<file path="src/rtl/key_sched_pkg.sv">
// Shared types for the key debounce scheduler: FSM states, FIFO event record
// and the key-index width helper.
package key_sched_pkg;

  localparam int KEY_W_MAX = 4;

  typedef enum logic [1:0] {
    ST_IDLE,
    ST_COUNT,
    ST_COMMIT
  } state_t;

  typedef struct packed {
    logic [KEY_W_MAX-1:0] key;
    logic                 press;
  } evt_t;

  function automatic int idx_w(input int n);
    return (n > 2) ? $clog2(n) : 1;
  endfunction

endpackage

</file>
<file path="src/rtl/key_evt_fifo.sv">
// Synchronous event FIFO; a push while full is dropped unless a pop frees a
// slot in the same cycle, and the drop is flagged for one cycle.
module key_evt_fifo #(
  parameter int DEPTH = 4,
  parameter int WIDTH = 5
) (
  input  logic             sclk,
  input  logic             rst_n,
  input  logic             push,
  input  logic [WIDTH-1:0] push_data,
  input  logic             pop,
  output logic [WIDTH-1:0] pop_data,
  output logic             full,
  output logic             empty,
  output logic             drop
);

  localparam int PTR_W = $clog2(DEPTH);

  logic [WIDTH-1:0] mem [DEPTH];
  logic [PTR_W-1:0] wr_ptr;
  logic [PTR_W-1:0] rd_ptr;
  logic [PTR_W:0]   count;
  logic             do_push;
  logic             do_pop;

  assign empty    = (count == '0);
  assign full     = (count == (PTR_W+1)'(DEPTH));
  assign do_pop   = pop && !empty;
  assign do_push  = push && (!full || do_pop);
  assign pop_data = mem[rd_ptr];

  always_ff @(posedge sclk or negedge rst_n) begin
    if (!rst_n) begin
      wr_ptr <= '0;
      rd_ptr <= '0;
      count  <= '0;
      drop   <= 1'b0;
    end else begin
      drop <= push && !do_push;
      if (do_push) wr_ptr <= wr_ptr + 1'b1;
      if (do_pop)  rd_ptr <= rd_ptr + 1'b1;
      case ({do_push, do_pop})
        2'b10:   count <= count + 1'b1;
        2'b01:   count <= count - 1'b1;
        default: count <= count;
      endcase
    end
  end

  // Storage needs no reset: contents are only observed while non-empty.
  always_ff @(posedge sclk) begin
    if (do_push) mem[wr_ptr] <= push_data;
  end

endmodule

</file>
<file path="src/rtl/key_debounce_scheduler.sv">
// Debounces N_KEYS inputs with one shared timer granted round-robin; confirmed
// level changes are queued as press/release events.
module key_debounce_scheduler
  import key_sched_pkg::*;
#(
  parameter int   N_KEYS     = 4,
  parameter int   T_DEB      = 160000,
  parameter int   CNT_W      = 18,
  parameter logic IDLE_LVL   = 1'b1,
  parameter int   FIFO_DEPTH = 4
) (
  input  logic                      sclk,
  input  logic                      rst_n,
  input  logic [N_KEYS-1:0]         key_in,
  output logic [N_KEYS-1:0]         key_level,
  output logic                      evt_valid,
  input  logic                      evt_ready,
  output logic [$clog2(N_KEYS)-1:0] evt_key,
  output logic                      evt_press,
  output logic                      evt_overflow,
  output logic                      busy
);

  localparam int                 IDX_W  = idx_w(N_KEYS);
  localparam logic [IDX_W:0]     N_K    = (IDX_W+1)'(N_KEYS);
  localparam logic [CNT_W-1:0]   T_LAST = CNT_W'(T_DEB - 1);

  logic [N_KEYS-1:0] sync1, sync2, req, level_nx;
  state_t            state, state_nx;
  logic [IDX_W-1:0]  g, g_nx, last, last_nx, grant;
  logic [IDX_W:0]    sum;
  logic [CNT_W-1:0]  timer, timer_nx;
  logic              push;
  evt_t              push_evt, head;
  logic              empty, full;
  logic              unused_bits;

  always_ff @(posedge sclk or negedge rst_n) begin
    if (!rst_n) begin
      sync1 <= {N_KEYS{IDLE_LVL}};
      sync2 <= {N_KEYS{IDLE_LVL}};
    end else begin
      sync1 <= key_in;
      sync2 <= sync1;
    end
  end

  assign req = sync2 ^ key_level;

  // Walk offsets from N down to 1 so the nearest requester after last wins.
  always_comb begin
    grant = last;
    sum   = '0;
    for (int i = N_KEYS; i >= 1; i--) begin
      sum = {1'b0, last} + (IDX_W+1)'(i);
      if (sum >= N_K) sum = sum - N_K;
      if (req[sum[IDX_W-1:0]]) grant = sum[IDX_W-1:0];
    end
  end

  always_ff @(posedge sclk or negedge rst_n) begin
    if (!rst_n) begin
      state     <= ST_IDLE;
      g         <= '0;
      last      <= IDX_W'(N_KEYS - 1);
      timer     <= '0;
      key_level <= {N_KEYS{IDLE_LVL}};
    end else begin
      state     <= state_nx;
      g         <= g_nx;
      last      <= last_nx;
      timer     <= timer_nx;
      key_level <= level_nx;
    end
  end

  always_comb begin
    state_nx       = state;
    g_nx           = g;
    last_nx        = last;
    timer_nx       = timer;
    level_nx       = key_level;
    push           = 1'b0;
    push_evt       = '0;
    case (state)
      ST_IDLE: begin
        if (|req) begin
          g_nx     = grant;
          timer_nx = '0;
          state_nx = ST_COUNT;
        end
      end
      ST_COUNT: begin
        if (sync2[g] == key_level[g]) begin
          timer_nx = '0;
          last_nx  = g;
          state_nx = ST_IDLE;
        end else if (timer == T_LAST) begin
          state_nx = ST_COMMIT;
        end else begin
          timer_nx = timer + 1'b1;
        end
      end
      ST_COMMIT: begin
        level_nx[g]    = sync2[g];
        push           = 1'b1;
        push_evt.key   = KEY_W_MAX'(g);
        push_evt.press = (sync2[g] != IDLE_LVL);
        last_nx        = g;
        state_nx       = ST_IDLE;
      end
      default: state_nx = ST_IDLE;
    endcase
  end

  key_evt_fifo #(
    .DEPTH (FIFO_DEPTH),
    .WIDTH ($bits(evt_t))
  ) u_fifo (
    .sclk      (sclk),
    .rst_n     (rst_n),
    .push      (push),
    .push_data (push_evt),
    .pop       (evt_ready),
    .pop_data  (head),
    .full      (full),
    .empty     (empty),
    .drop      (evt_overflow)
  );

  assign evt_valid   = !empty;
  assign evt_key     = head.key[IDX_W-1:0];
  assign evt_press   = head.press;
  assign busy        = (state != ST_IDLE);
  assign unused_bits = ^{full, head.key};

endmodule
</file>
<file path="config.mk">
export PLATFORM = asap7
export DESIGN_NAME = key_debounce_scheduler
export DESIGN_NICKNAME = d
export VERILOG_FILES = /design/src/rtl/key_sched_pkg.sv /design/src/rtl/key_evt_fifo.sv /design/src/rtl/key_debounce_scheduler.sv
export SDC_FILE = /design/constraint.sdc
export NUM_CORES = 1
export LEC_CHECK = 0
export ABC_CLOCK_PERIOD_IN_PS = 320
export BUFFER_PORTS_ARGS = -buffer_cell BUFx2_ASAP7_75t_R
export CORE_MARGIN = 1
export CORE_UTILIZATION = 27
export CORNER = TC
export CTS_BUF_LIST = BUFx4_ASAP7_75t_R BUFx8_ASAP7_75t_R BUFx16f_ASAP7_75t_R
export DETAILED_ROUTE_END_ITERATION = 16
export GPL_ROUTABILITY_DRIVEN = 0
export PLACE_DENSITY_LB_ADDON = 0.3
export REMOVE_ABC_BUFFERS = 1
export SETUP_SLACK_MARGIN = 40.0
export SLEW_MARGIN = 20
export SYNTH_ARGS = -nofsm -noshare
export SYNTH_HDL_FRONTEND = slang
export SYNTH_HIERARCHICAL = 1
export SYNTH_MINIMUM_KEEP_SIZE = 0
export SYNTH_SLANG_ARGS = --single-unit
</file>
<file path="constraint.sdc">
# times in ps, capacitances in fF
create_clock -name sclk -period 320 [get_ports sclk]
set_input_delay 48 -clock sclk [delete_from_list [all_inputs] [get_ports sclk]]
set_output_delay 48 -clock sclk [all_outputs]
set_load 0.5 [all_outputs]
</file>
* Word level (Yosys, flattened, before mapping) *
Memory sizes are Yosys's and may differ from the RTL's.
Index checks and enable logic that the tools add are counted.
W data, S select, Z words.

operators by class
  reduce and logical (&&, ||, !) cells = 19
  $lt $le $gt $ge = 10
  add/subtract/negate cells = 13
  bitwise logic cells = 2
  mux-type cells = 38
  equality and inequality tests = 11

operators by type and width
  operator                 count
  $mux W18                 3
  $pmux W18 S2             1
  $mux W2                  12
  $add A18 B1 Y18 const B  1
  $eq A18 B18 Y1 const B   1
  $lt A2 B3 Y1 const B     5
  $bmux W1 S2              6
  $ge A3 B3 Y1 const B     4
  $mux W1                  10
  $pmux W2 S2              2
  $reduce_bool A2 Y1       4
  $sub A2 B1 Y2 const B    4
  $add A2 B2 Y3 const B    2
  $ne A3 B3 Y1 const B     2
  $pmux W3 S2              1
  $reduce_and A2 Y1        3
  $add A2 B1 Y2 const B    2
  $bwmux W4                1
  $eq A2 B1 Y1 const B     2
  $eq A2 B2 Y1 const B     2
  $logic_and A1 B1 Y1      4
  $ne A2 B2 Y1 const B     2
  $reduce_or A4 Y1         1
  $xor A4 B4 Y4            1
  other kinds (15)         17

word-level totals
  output and inout bits = 10
  logic and storage cells = 105
  RAM bits = 12
  memories = 1
  input bits = 7
  register bits = 44

memory list
  memory      depth  width  read ports  clocked after memory_dff  wr ports  line                source
  u_fifo.mem  4      3      1           0                         1         key_evt_fifo.sv:20  logic [WIDTH-1:0] mem [DEPTH];

* Logic depth before layout (Yosys ltp) *
Gate-level depths: netlist (run 1).

  word-level depth = 9
  gate-level depth with buffers = 9
  depth with buffers taken out = 7

* Hierarchy *
The synthesis (run 1) kept the hierarchy.

modules (own cells, without submodules)
  module                  seq. area each (um^2)  cells an instance  area each (um^2)  instances
  key_debounce_scheduler  13.647                 235                32.091            1
  key_evt_fifo            8.865                  157                21.316            1

* Worst setup path before layout (run 1) *
Ideal clock, no wire load.

  path type = flip-flop to flip-flop
  start = register state[1]
  end = memory u_fifo/mem[1][2] in the netlist's numbering
  stages on the path, launching flop included = 9
  slack = 0.3 ps
  required time = 301.6 ps
  setup time = 18.4 ps
  period minus slack after synthesis = 319.7 ps
  arrival = 301.3 ps
  buffers on the path = 1
  path through = DFFASRHQNx1 > INVx1 > NAND2x1 > INVx1 > BUFx6f > INVx1 > AOI211x1 > AO21x1 > OA21x2

between the ends
  cells in the longest elaborated chain, start to end = 5
  elaborated cells between the ends (all ways) = 6
  those cells by class = 1 x eq/ne; 4 x mux; 1 x reduce/logical

RTL lines
  element                        line                          source
  from (decl)                    key_debounce_scheduler.sv:29  state_t state, state_nx;
  from (signal assigned)         key_debounce_scheduler.sv:69  state <= state_nx;
  $eq A2 B2 Y1                   key_debounce_scheduler.sv:85  case (state)
  $mux W1                        key_debounce_scheduler.sv:85
  net push                       key_debounce_scheduler.sv:33  logic push;
  $logic_and A1 B1 Y1            key_evt_fifo.sv:30            assign do_push = push && (!full || do_pop);
  $mux W1                        key_evt_fifo.sv:53            if (do_push) mem[wr_ptr] <= push_data;
  $mux W1 (not written as such)  key_evt_fifo.sv:53
  to (decl)                      key_evt_fifo.sv:20

The timed path passes the listed nets, and every way through them passes these cells.

* Worst setup path after layout (run 1) *
  start = register g[1]
  end = register timer[7]

between the ends
  cells in the longest elaborated chain, start to end = 5
  elaborated cells between the ends (all ways) = 9
  those cells by class = 2 x eq/ne; 6 x mux; 1 x reduce/logical

RTL lines
  element                                                             line                          source
  from (decl)                                                         key_debounce_scheduler.sv:30  logic [IDX_W-1:0] g, g_nx, last, last_nx, grant;
  from (signal assigned)                                              key_debounce_scheduler.sv:70  g <= g_nx;
  $bmux W1 S2                                                         key_debounce_scheduler.sv:94  if (sync2[g] == key_level[g]) begin
  $mux W1 (not written as such)                                       key_debounce_scheduler.sv:94
  $eq A1 B1 Y1 *                                                      key_debounce_scheduler.sv:94
  $ne A3 B3 Y1 (no source line) or $mux W18 (tied branches)           n/a
  $reduce_and A3 Y1 (no source line) or $pmux W18 S2 (tied branches)  n/a
  to (signal assigned)                                                key_debounce_scheduler.sv:72  timer <= timer_nx;
  to (decl)                                                           key_debounce_scheduler.sv:32  logic [CNT_W-1:0] timer, timer_nx;

Mark *: on every way between the ends. The rest lies on a longest branch, timed or not. The select of a mux whose other input is x is not followed.
A chain may end at the register's enable or synchronous reset.

==> impl_metrics.env, run 1 <==
export IMPL_die_x_um=15.4
export IMPL_finalHoldViolCount=0
export IMPL_worst_pin_slew_ps=149
export IMPL_drive_above_1_share_pct=33.7
export IMPL_ant_nets=0
export IMPL_routedWlPerCell_um=1.63
export IMPL_pre_cts_ws_ps=8.29
export IMPL_p_per_area_nw_per_um2=11600
export IMPL_grt_pass1_vias=3205
export IMPL_p_leak_nw=47.7
export IMPL_finalCriticalPeriod_ps=306
export IMPL_fin_crit_sh_pct=95.5
export IMPL_grt_busiest_layer="M2"
export IMPL_final_net_count=463
export IMPL_dp_hpwl_um=639
export IMPL_grt_max_degree=27
export IMPL_drt_iter0_markers=55
export IMPL_ios=17
export IMPL_crit_chain="BUFx6f -> NAND2x1 -> OA211x2 -> OR4x1 -> AND3x4 -> BUFx12f -> AND5x1 -> AO221x2"
export IMPL_cts_tree="done"
export IMPL_n_antenna_cell=0
export IMPL_drc=0
export IMPL_endpoint_kind="register"
export IMPL_whs_ps=4.98
export IMPL_skew_ps=5.11
export IMPL_start_util_pct=27.4
export IMPL_setup_viol=0
export IMPL_num_rows=49
export IMPL_status="finished clean"
export IMPL_chipHeight_um=15.4
export IMPL_dieArea_um2=237
export IMPL_first_pass_iters=3
export IMPL_clock_path_buffers=2
export IMPL_num_vias=3480
export IMPL_coreArea_um2=176
export IMPL_ys_warn_count=33
export IMPL_syn_inst=354
export IMPL_cp_slowest_cell="DFFASRHQNx1"
export IMPL_rsz0062_at_grt="yes"
export IMPL_use_m3_pct=9.34
export IMPL_syn_area_um2=48.4
export IMPL_crit_path_max_fanout=8
export IMPL_fmax_ghz=3.27
export IMPL_drv_cap=0
export IMPL_viasPerCell=6.27
export IMPL_slew_headroom_pct=53.6
export IMPL_ir_worst_vdd_mv=3.04
export IMPL_setup_slack_ps=14.4
export IMPL_crit_arrival_ps=362
export IMPL_max_stage_delay_ps=67
export IMPL_cts_buffers=5
export IMPL_final_common_cell="INVx1"
export IMPL_path_class="register to register"
export IMPL_cts_sinks=56
export IMPL_final_max_slew_viol_count=0
export IMPL_syn_to_final_growth_pct=21.4
export IMPL_hp_class="input port to async pin"
export IMPL_grt_use_m4_pct=1.40
export IMPL_cts_reportedPaths_clkPinSlew_ps=31
export IMPL_htree_levels=2
export IMPL_grt_ovfl_total=0
export IMPL_cts_root_buf="BUFx4"
export IMPL_clk_latency_ps=62
export IMPL_start_kind="register"
export IMPL_syn_area_per_cell_um2=0.137
export IMPL_layout_common_cells="INVx1, DFFASRHQNx1, TIEHIx1, BUFx3, AO21x1"
export IMPL_crit_required_ps=377
export IMPL_port_buffers=16
export IMPL_use_m2_pct=11.0
export IMPL_wl_um=906
export IMPL_grtUsageTotal_pct=4.73
export IMPL_grt_pass1_wl_mm=1.50
layer usage:
metal / share of wire, % / up-vias / routed length (um)
M1: - / 1373 / -
M2: 42 / 1972 / 384
M3: 50 / 119 / 451
M4: 5.5 / 16 / 50
M5: 2.2 / 0 / 20
M6: 0 / 0 / 0
M7: 0 / - / 0
layout make-up:
cell class | instances | area [um^2]
fill | 853 | 118
multi-input combinational | 228 | 24.4
sequential | 56 | 20.2
timing repair buffer | 70 | 6.23
tap | 98 | 2.86
inverter | 51 | 2.25
tie | 44 | 1.92
clock buffer | 6 | 0.831
clock inverter | 2 | 0.102
sequential cells by signal, indices dropped and copies added, names as in the netlist:
register       count
sync1              4
g                  2
u_fifo/count       3
u_fifo/rd_ptr      2
last               2
key_level          4
u_fifo/wr_ptr      2
u_fifo/drop        1
u_fifo/mem        12
timer             18
state              2
sync2              4
through the flow:
stage / cell area [um^2] / util, % / total power [W] / cells / TNS, ps
floorplan: 48.4 / - / 0.000420 / 378 / -332
global route: 58.8 / 33.3 / 0.000706 / 555 / 0
finish: 58.8 / 33.3 / 0.000680 / 555 / 0
CTS: 57.9 / 32.8 / 0.000677 / 547 / 0
detailed placement: 54.6 / 30.9 / 0.000493 / 515 / 0
global placement: 54.6 / 30.9 / 0.000489 / 515 / 0
path summary, 6_finish.rpt:
check	from	end	slack [ps]	cells after the start
hold reg to reg	sync1[0]	sync2[0]	45	1
max in group asynchronous	rst_n	u_fifo/drop	220	2
min in group sclk	key_in[3]	sync1[3]	17	3
setup reg to reg	g[1]	timer[7]	14	8
hold / removal	rst_n	timer[10]	5	1
setup / recovery	g[1]	timer[7]	14	8
power breakdown:
part	switching (W)	internal (W)
Combinational	0.000172	0.000192
Clock	0.0000662	0.0000511
Sequential	0.0000170	0.000181
Total	0.000255	0.000424
critical path, delay by kind of cell (launching register included):
kind	cells	cell delay, ps
and+or+nand+nor	4	111
AOI/OAI and AO/OA	2	73
DFF	1	67
buffers and inverters	2	47
what timing repair did:
| item | CTS | global route |
|---|---|---|
| hold endpoints to repair | 4 | 0 |
| cloned | 4 | 0 |
| setup buffers | 12 | 8 |
| pin swaps | 16 | 9 |
| hold buffers | 8 | 0 |
| endpoints found under the setup margin | 24 | 30 |
| resized for setup | 6 | 3 |
Note: power is estimated with default switching activity, not from simulation.
==> inputs of run 2 (changes only) <==
--- a/config.mk
+++ b/config.mk
@@ -7,6 +7,7 @@
 export LEC_CHECK = 0
 export ABC_CLOCK_PERIOD_IN_PS = 320
 export BUFFER_PORTS_ARGS = -buffer_cell BUFx2_ASAP7_75t_R
+export CAP_MARGIN = 20
 export CORE_MARGIN = 1
 export CORE_UTILIZATION = 27
 export CORNER = TC
@@ -19,6 +20,5 @@
 export SLEW_MARGIN = 20
 export SYNTH_ARGS = -nofsm -noshare
 export SYNTH_HDL_FRONTEND = slang
-export SYNTH_HIERARCHICAL = 1
-export SYNTH_MINIMUM_KEEP_SIZE = 0
 export SYNTH_SLANG_ARGS = --single-unit
+export TNS_END_PERCENT = 5
==> impl_metrics.env, run 2 <==
export IMPL_port_buffers=16
export IMPL_p_clk_share_pct=18.2
export IMPL_setup_viol=0
export IMPL_skew_ps=6.10
export IMPL_setup_slack_ps=4.72
export IMPL_swShare_pct=38.2
export IMPL_start_kind="register"
export IMPL_synthTopCellsByCount="INVx1, DFFASRHQNx1, AO21x1"
export IMPL_rsz0062_at_grt="yes"
export IMPL_drc=0
export IMPL_seq_power_share_pct=29.3
export IMPL_final_max_slew_viol_count=0
export IMPL_drt_iter0_markers=55
export IMPL_p_leak_nw=44.1
export IMPL_slew_headroom_pct=44.1
export IMPL_syn_area_per_cell_um2=0.137
export IMPL_whs_ps=12.2
export IMPL_grtUsageTotal_pct=4.85
export IMPL_grt_max_degree=35
export IMPL_crit_arrival_ps=361
export IMPL_dieArea_um2=227
export IMPL_p_per_area_nw_per_um2=12100
export IMPL_largest_reg_flops=18
export IMPL_fin_area_um2=57.4
export IMPL_cts_sinks=56
export IMPL_crit_path_max_fanout=7
export IMPL_synth_flop_cell="DFFASRHQNx1"
export IMPL_finalHoldViolCount=0
export IMPL_finalCriticalPeriod_ps=315
export IMPL_switchingPower_w=0.000265
export IMPL_reg2reg_depth=7
export IMPL_num_rows=48
export IMPL_viasPerCell=6.20
export IMPL_drive_above_1_share_pct=32.0
export IMPL_routedWlPerCell_um=1.60
export IMPL_clk_latency_ps=63
export IMPL_cts_buffers=5
export IMPL_yosysUniqueCellTypes=33
export IMPL_path_class="register to register"
export IMPL_crit_required_ps=366
export IMPL_ios=17
export IMPL_yosys_area_top_type="DFFASRHQNx1"
export IMPL_final_common_cell="INVx1"
export IMPL_critical_path_top_delay_family="compound AO/OA/AOI/OAI gates"
export IMPL_ys_ff_latch=56
export IMPL_ys_warn_count=1
export IMPL_clock_path_buffers=2
export IMPL_fmax_ghz=3.17
export IMPL_nFillCells=814
export IMPL_syn_inst=338
export IMPL_layout_common_cells="INVx1, DFFASRHQNx1, TIEHIx1, AO21x1, BUFx3"
export IMPL_fin_crit_sh_pct=98.5
export IMPL_r2r_end="timer[3]"
export IMPL_wl_um=852
export IMPL_cts_root_buf="BUFx4"
export IMPL_grt_pass1_wl_mm=1.43
export IMPL_coreArea_um2=169
export IMPL_synth_area_top_cells="DFFASRHQNx1, AO21x1, DFFHQNx1"
export IMPL_endpoint_kind="register"
export IMPL_place_area_um2=53.8
export IMPL_crit_buf_inv=1
export IMPL_first_pass_iters=2
export IMPL_hp_class="input port to async pin"
export IMPL_r2r_start="g[1]"
export IMPL_cts_tree="done"
export IMPL_dp_hpwl_um=623
export IMPL_p_int_w=0.000429
export IMPL_syn_to_final_growth_pct=24.3
export IMPL_cts_reportedPaths_clkPinSlew_ps=32
export IMPL_ir_worst_vdd_mv=2.90
export IMPL_cp_slowest_cell="DFFASRHQNx1"
export IMPL_max_stage_delay_ps=86
export IMPL_yosysMostFrequentCell="INVx1"
export IMPL_chipHeight_um=15.1
export IMPL_crit_chain="AND2x2 -> AOI211x1 -> OA211x2 -> OA21x2 -> BUFx6f -> AND5x2 -> OA22x2"
export IMPL_final_net_count=443
export IMPL_grt_pass1_vias=3050
export IMPL_syn_area_um2=46.2
export IMPL_power_frac_comb_pct=52.5
export IMPL_pre_cts_ws_ps=0.876
export IMPL_r2r_slack_ps=5
export IMPL_largest_register="timer"
export IMPL_netlist_area_leader_share_pct=36.1
export IMPL_reg_top3="timer: 18 flops, u_fifo.mem: 12 flops"
export IMPL_grt_ovfl_total=0
export IMPL_num_vias=3306
export IMPL_drv_cap=0
export IMPL_ant_nets=0
export IMPL_yosysSeqAreaShare_pct=43.7
export IMPL_die_x_um=15.1
export IMPL_status="finished clean"
export IMPL_start_util_pct=27.4
export IMPL_worst_pin_slew_ps=179
export IMPL_htree_levels=2
export IMPL_n_antenna_cell=0
export IMPL_synthArstFlopShare_pct=78.6
[run 2: cell types whose count changed in the layout (fill, tap and decap cells not counted), sizes merged, moves of 6 or more]
| cell | previous run | this run |
|---|---|---|
| AO21 | 31 | 41 |
| AOI211 | 1 | 7 |
| BUF | 76 | 67 |
| NAND2 | 28 | 18 |
| NOR2 | 19 | 25 |
| OR2 | 1 | 7 |
[run 2: area by class of cell]
| class | count | area [um^2] | share of cell area [%] |
|---|---|---|---|
| multi-input cells | 219 | 23.7 | 41.2 |
| flip-flops and latches | 56 | 20.2 | 35.1 |
| repair buffers | 61 | 5.44 | 9.47 |
| well taps | 96 | 2.80 | 4.88 |
| inverters | 49 | 2.17 | 3.78 |
| tie cells | 44 | 1.92 | 3.35 |
| clock buffers | 6 | 0.831 | 1.45 |
| clock inverters | 2 | 0.394 | 0.686 |
[run 2: worst reg2reg max path, stage delays in order, from the launching register on]
cell         delay [ps]
DFFASRHQNx1          86
AND2x2               35
AOI211x1             24
OA211x2              38
OA21x2               31
BUFx6f               22
AND5x2               40
OA22x2               23
[run 2: worst max path at each step]
stage                startpoint         end  slack (ps)  cells after the start
2_1_floorplan              g[0]   timer[14]         -14                      6
3_3_place_gp               g[1]    timer[9]           6                      7
3_5_place_dp               g[1]   timer[16]         0.9                      7
4_1_cts        u_fifo.rd_ptr[1]  evt_key[1]         0.7                      4
5_1_grt                    g[1]    timer[3]          -4                      7
6_report                   g[1]    timer[3]           5                      7
[run 2: what timing repair did]
action,4_1_cts,5_1_grt
setup buffers,3,3
hold buffers,8,0
gates resized for setup,9,9
setup endpoints to repair,23,25
pin swaps,28,19
hold endpoints to repair,4,0
[run 2: power by group through the flow]
stage	clock network, W	logic, W	registers (W)
after floorplan	0	0.000206	0.000225
after global routing	0.000136	0.000383	0.000205
after detailed placement	0	0.000310	0.000217
final	0.000127	0.000364	0.000203
after global placement	0	0.000309	0.000217
after CTS	0.000130	0.000339	0.000211
[run 2: cell families after synthesis]
group / count (synthesis) / share of synthesized area, %
simple gates: 115 / 22.7
compound gates: 92 / 22.2
buf+inv: 62 / 7.07
flops: 56 / 43.7
xor+xnor: 12 / 4.20
other cells: 1 / 0.0947
[run 2: metrics by stage]
stage	util (%)	TNS (ps)	cells	power (W)
final	34.0	0	533	0.000695
after global routing	34.0	-12.5	533	0.000724
after CTS	33.6	0	530	0.000681
after floorplan	-	-70.0	368	0.000432
after global placement	31.9	0	511	0.000526
after detailed placement	31.9	0	511	0.000527
[run 2: routing by layer]
layer  vias to the layer above  routed length (um)  GRT usage (%)  share of wire [%]
M1                        1310                   -              -                  -
M2                        1877                 382           11.6                 45
M7                           -                   0              0                  0
M5                           0                  16           1.43                1.9
M3                         108                 406           9.25                 48
M4                          11                  46           1.43                5.4
M6                           0                   0              0                  0
==> inputs of run 3 (changes only) <==
--- a/config.mk
+++ b/config.mk
@@ -15,7 +15,6 @@
 export DETAILED_ROUTE_END_ITERATION = 16
 export GPL_ROUTABILITY_DRIVEN = 0
 export PLACE_DENSITY_LB_ADDON = 0.3
-export REMOVE_ABC_BUFFERS = 1
 export SETUP_SLACK_MARGIN = 40.0
 export SLEW_MARGIN = 20
 export SYNTH_ARGS = -nofsm -noshare
==> impl_metrics.env, run 3 (synthesized netlist as in run 2, its figures left out) <==
export IMPL_p_per_area_nw_per_um2=11900
export IMPL_slew_headroom_pct=48.3
export IMPL_clk_latency_ps=61
export IMPL_setup_slack_ps=6.44
export IMPL_start_kind="register"
export IMPL_dp_cells=513
export IMPL_wl_um=886
export IMPL_finalCriticalPeriod_ps=314
export IMPL_drc=0
export IMPL_rsz0062_at_grt="yes"
export IMPL_ios=17
export IMPL_grt_pass1_vias=3057
export IMPL_start_util_pct=27.4
export IMPL_num_rows=48
export IMPL_grt_max_degree=31
export IMPL_num_vias=3316
export IMPL_cts_root_buf="BUFx4"
export IMPL_largest_reg_flops=18
export IMPL_ant_nets=0
export IMPL_final_cells=536
export IMPL_r2r_start="timer[7]"
export IMPL_status="finished clean"
export IMPL_drive_above_1_share_pct=31.8
export IMPL_whs_ps=9.10
export IMPL_cp_endpoint="timer[14]"
export IMPL_crit_path_max_fanout=14
export IMPL_setup_viol=0
export IMPL_ir_worst_vdd_mv=2.93
export IMPL_cts_reportedPaths_clkPinSlew_ps=31
export IMPL_first_pass_iters=4
export IMPL_critPathLaunch="timer[7]"
export IMPL_routedWlPerCell_um=1.65
export IMPL_crit_arrival_ps=372
export IMPL_worst_pin_slew_ps=166
export IMPL_grt_ovfl_total=0
export IMPL_clock_path_buffers=2
export IMPL_syn_to_final_growth_pct=23.5
export IMPL_crit_required_ps=379
export IMPL_port_buffers=16
export IMPL_dieArea_um2=227
export IMPL_htree_levels=2
export IMPL_coreArea_um2=169
export IMPL_viasPerCell=6.19
export IMPL_skew_ps=4.86
export IMPL_finalHoldViolCount=0
export IMPL_cts_tree="done"
export IMPL_r2r_slack_ps=6
export IMPL_die_x_um=15.1
export IMPL_fmax_ghz=3.19
export IMPL_drt_iter0_markers=99
export IMPL_final_max_slew_viol_count=0
export IMPL_dp_hpwl_um=637
export IMPL_chipHeight_um=15.1
export IMPL_final_net_count=446
export IMPL_grt_pass1_wl_mm=1.48
export IMPL_layout_common_cells="INVx1, DFFASRHQNx1, TIEHIx1, AO21x1, BUFx3"
export IMPL_final_common_cell="INVx1"
export IMPL_path_class="register to register"
export IMPL_r2r_end="timer[14]"
export IMPL_endpoint_kind="register"
export IMPL_fin_crit_sh_pct=98.0
export IMPL_cts_sinks=56
export IMPL_finalPower_w=0.000681
export IMPL_drv_cap=0
export IMPL_largest_register="timer"
export IMPL_p_leak_nw=43.9
export IMPL_reg_top3="timer: 18 flops, u_fifo.mem: 12 flops"
export IMPL_n_antenna_cell=0
export IMPL_pre_cts_ws_ps=5.05
export IMPL_grtUsageTotal_pct=5.00
export IMPL_reg2reg_depth=7
export IMPL_cts_buffers=5
export IMPL_hp_class="input port to async pin"
run 3: cell count changes in the layout (fill, tap and decap cells not counted):
cell	before	now
AND2x2	14	15
AND2x4	1	0
BUFx16f	1	0
BUFx3	33	36
CKINVDCx5p33	1	0
INVx2	2	3
INVx5	0	1
NAND2x1	16	18
NAND2x2	2	0
OR3x1	11	12
OR3x2	1	0
run 3: worst min path at each step:
stage	start	to	slack, ps
final	rst_n	timer[11]	9
after global routing	key_in[1]	sync1[1]	12
after CTS	rst_n	timer[4]	12
after detailed placement	sync1[2]	sync2[2]	47
after global placement	sync1[3]	sync2[3]	47
after floorplan	rst_n	key_level[0]	21
run 3: timing repair:
action,4_1_cts,5_1_grt
hold buffers,8,0
resized for setup,11,7
pin swaps,8,14
gates cloned,2,0
setup buffers,5,0
endpoints found under the hold margin,4,0
endpoints found under the setup margin,23,25
run 3: through the flow:
stage | instance area (um^2) | util, % | setup TNS (ps)
after floorplan | 48.1 | - | -20.7
after global placement | 53.9 | 32.0 | 0
after detailed placement | 53.9 | 32.0 | 0
after CTS | 56.9 | 33.7 | 0
after global routing | 57.0 | 33.8 | -48.2
final | 57.0 | 33.8 | 0
run 3: final cells by class:
type / count / area (um^2)
Multi-Input combinational cell: 219 / 23.5
Clock inverter: 3 / 0.233
Clock buffer: 5 / 0.510
Fill cell: 835 / 112
Timing Repair Buffer: 64 / 5.70
Sequential cell: 56 / 20.2
Tap cell: 96 / 2.80
Tie cell: 44 / 1.92
Inverter: 49 / 2.17
run 3: power breakdown:
group / switching, W / internal (W) / total, W
logic: 0.000178 / 0.000196 / 0.000374
clock network: 0.0000707 / 0.0000329 / 0.000104
registers: 0.0000176 / 0.000185 / 0.000203
run 3: routing by layer:
layer / up-vias / global-route usage [%] / part of all wire, % / wire length (um)
M7: - / 0 / 0 / 0
M6: 0 / 0 / 0 / 0
M5: 0 / 0.815 / 0.90 / 8
M4: 9 / 1.32 / 5.9 / 52
M3: 120 / 9.89 / 49 / 430
M2: 1871 / 12.2 / 45 / 395
M1: 1316 / - / - / -
run 3: worst max-delay path, cell delays in order (launching register included):
cell         delay (ps)
DFFASRHQNx1          69
OR5x1                58
BUFx3                25
NOR2x1               13
BUFx3                26
NAND2x1              42
AND5x2               51
OA22x2               25
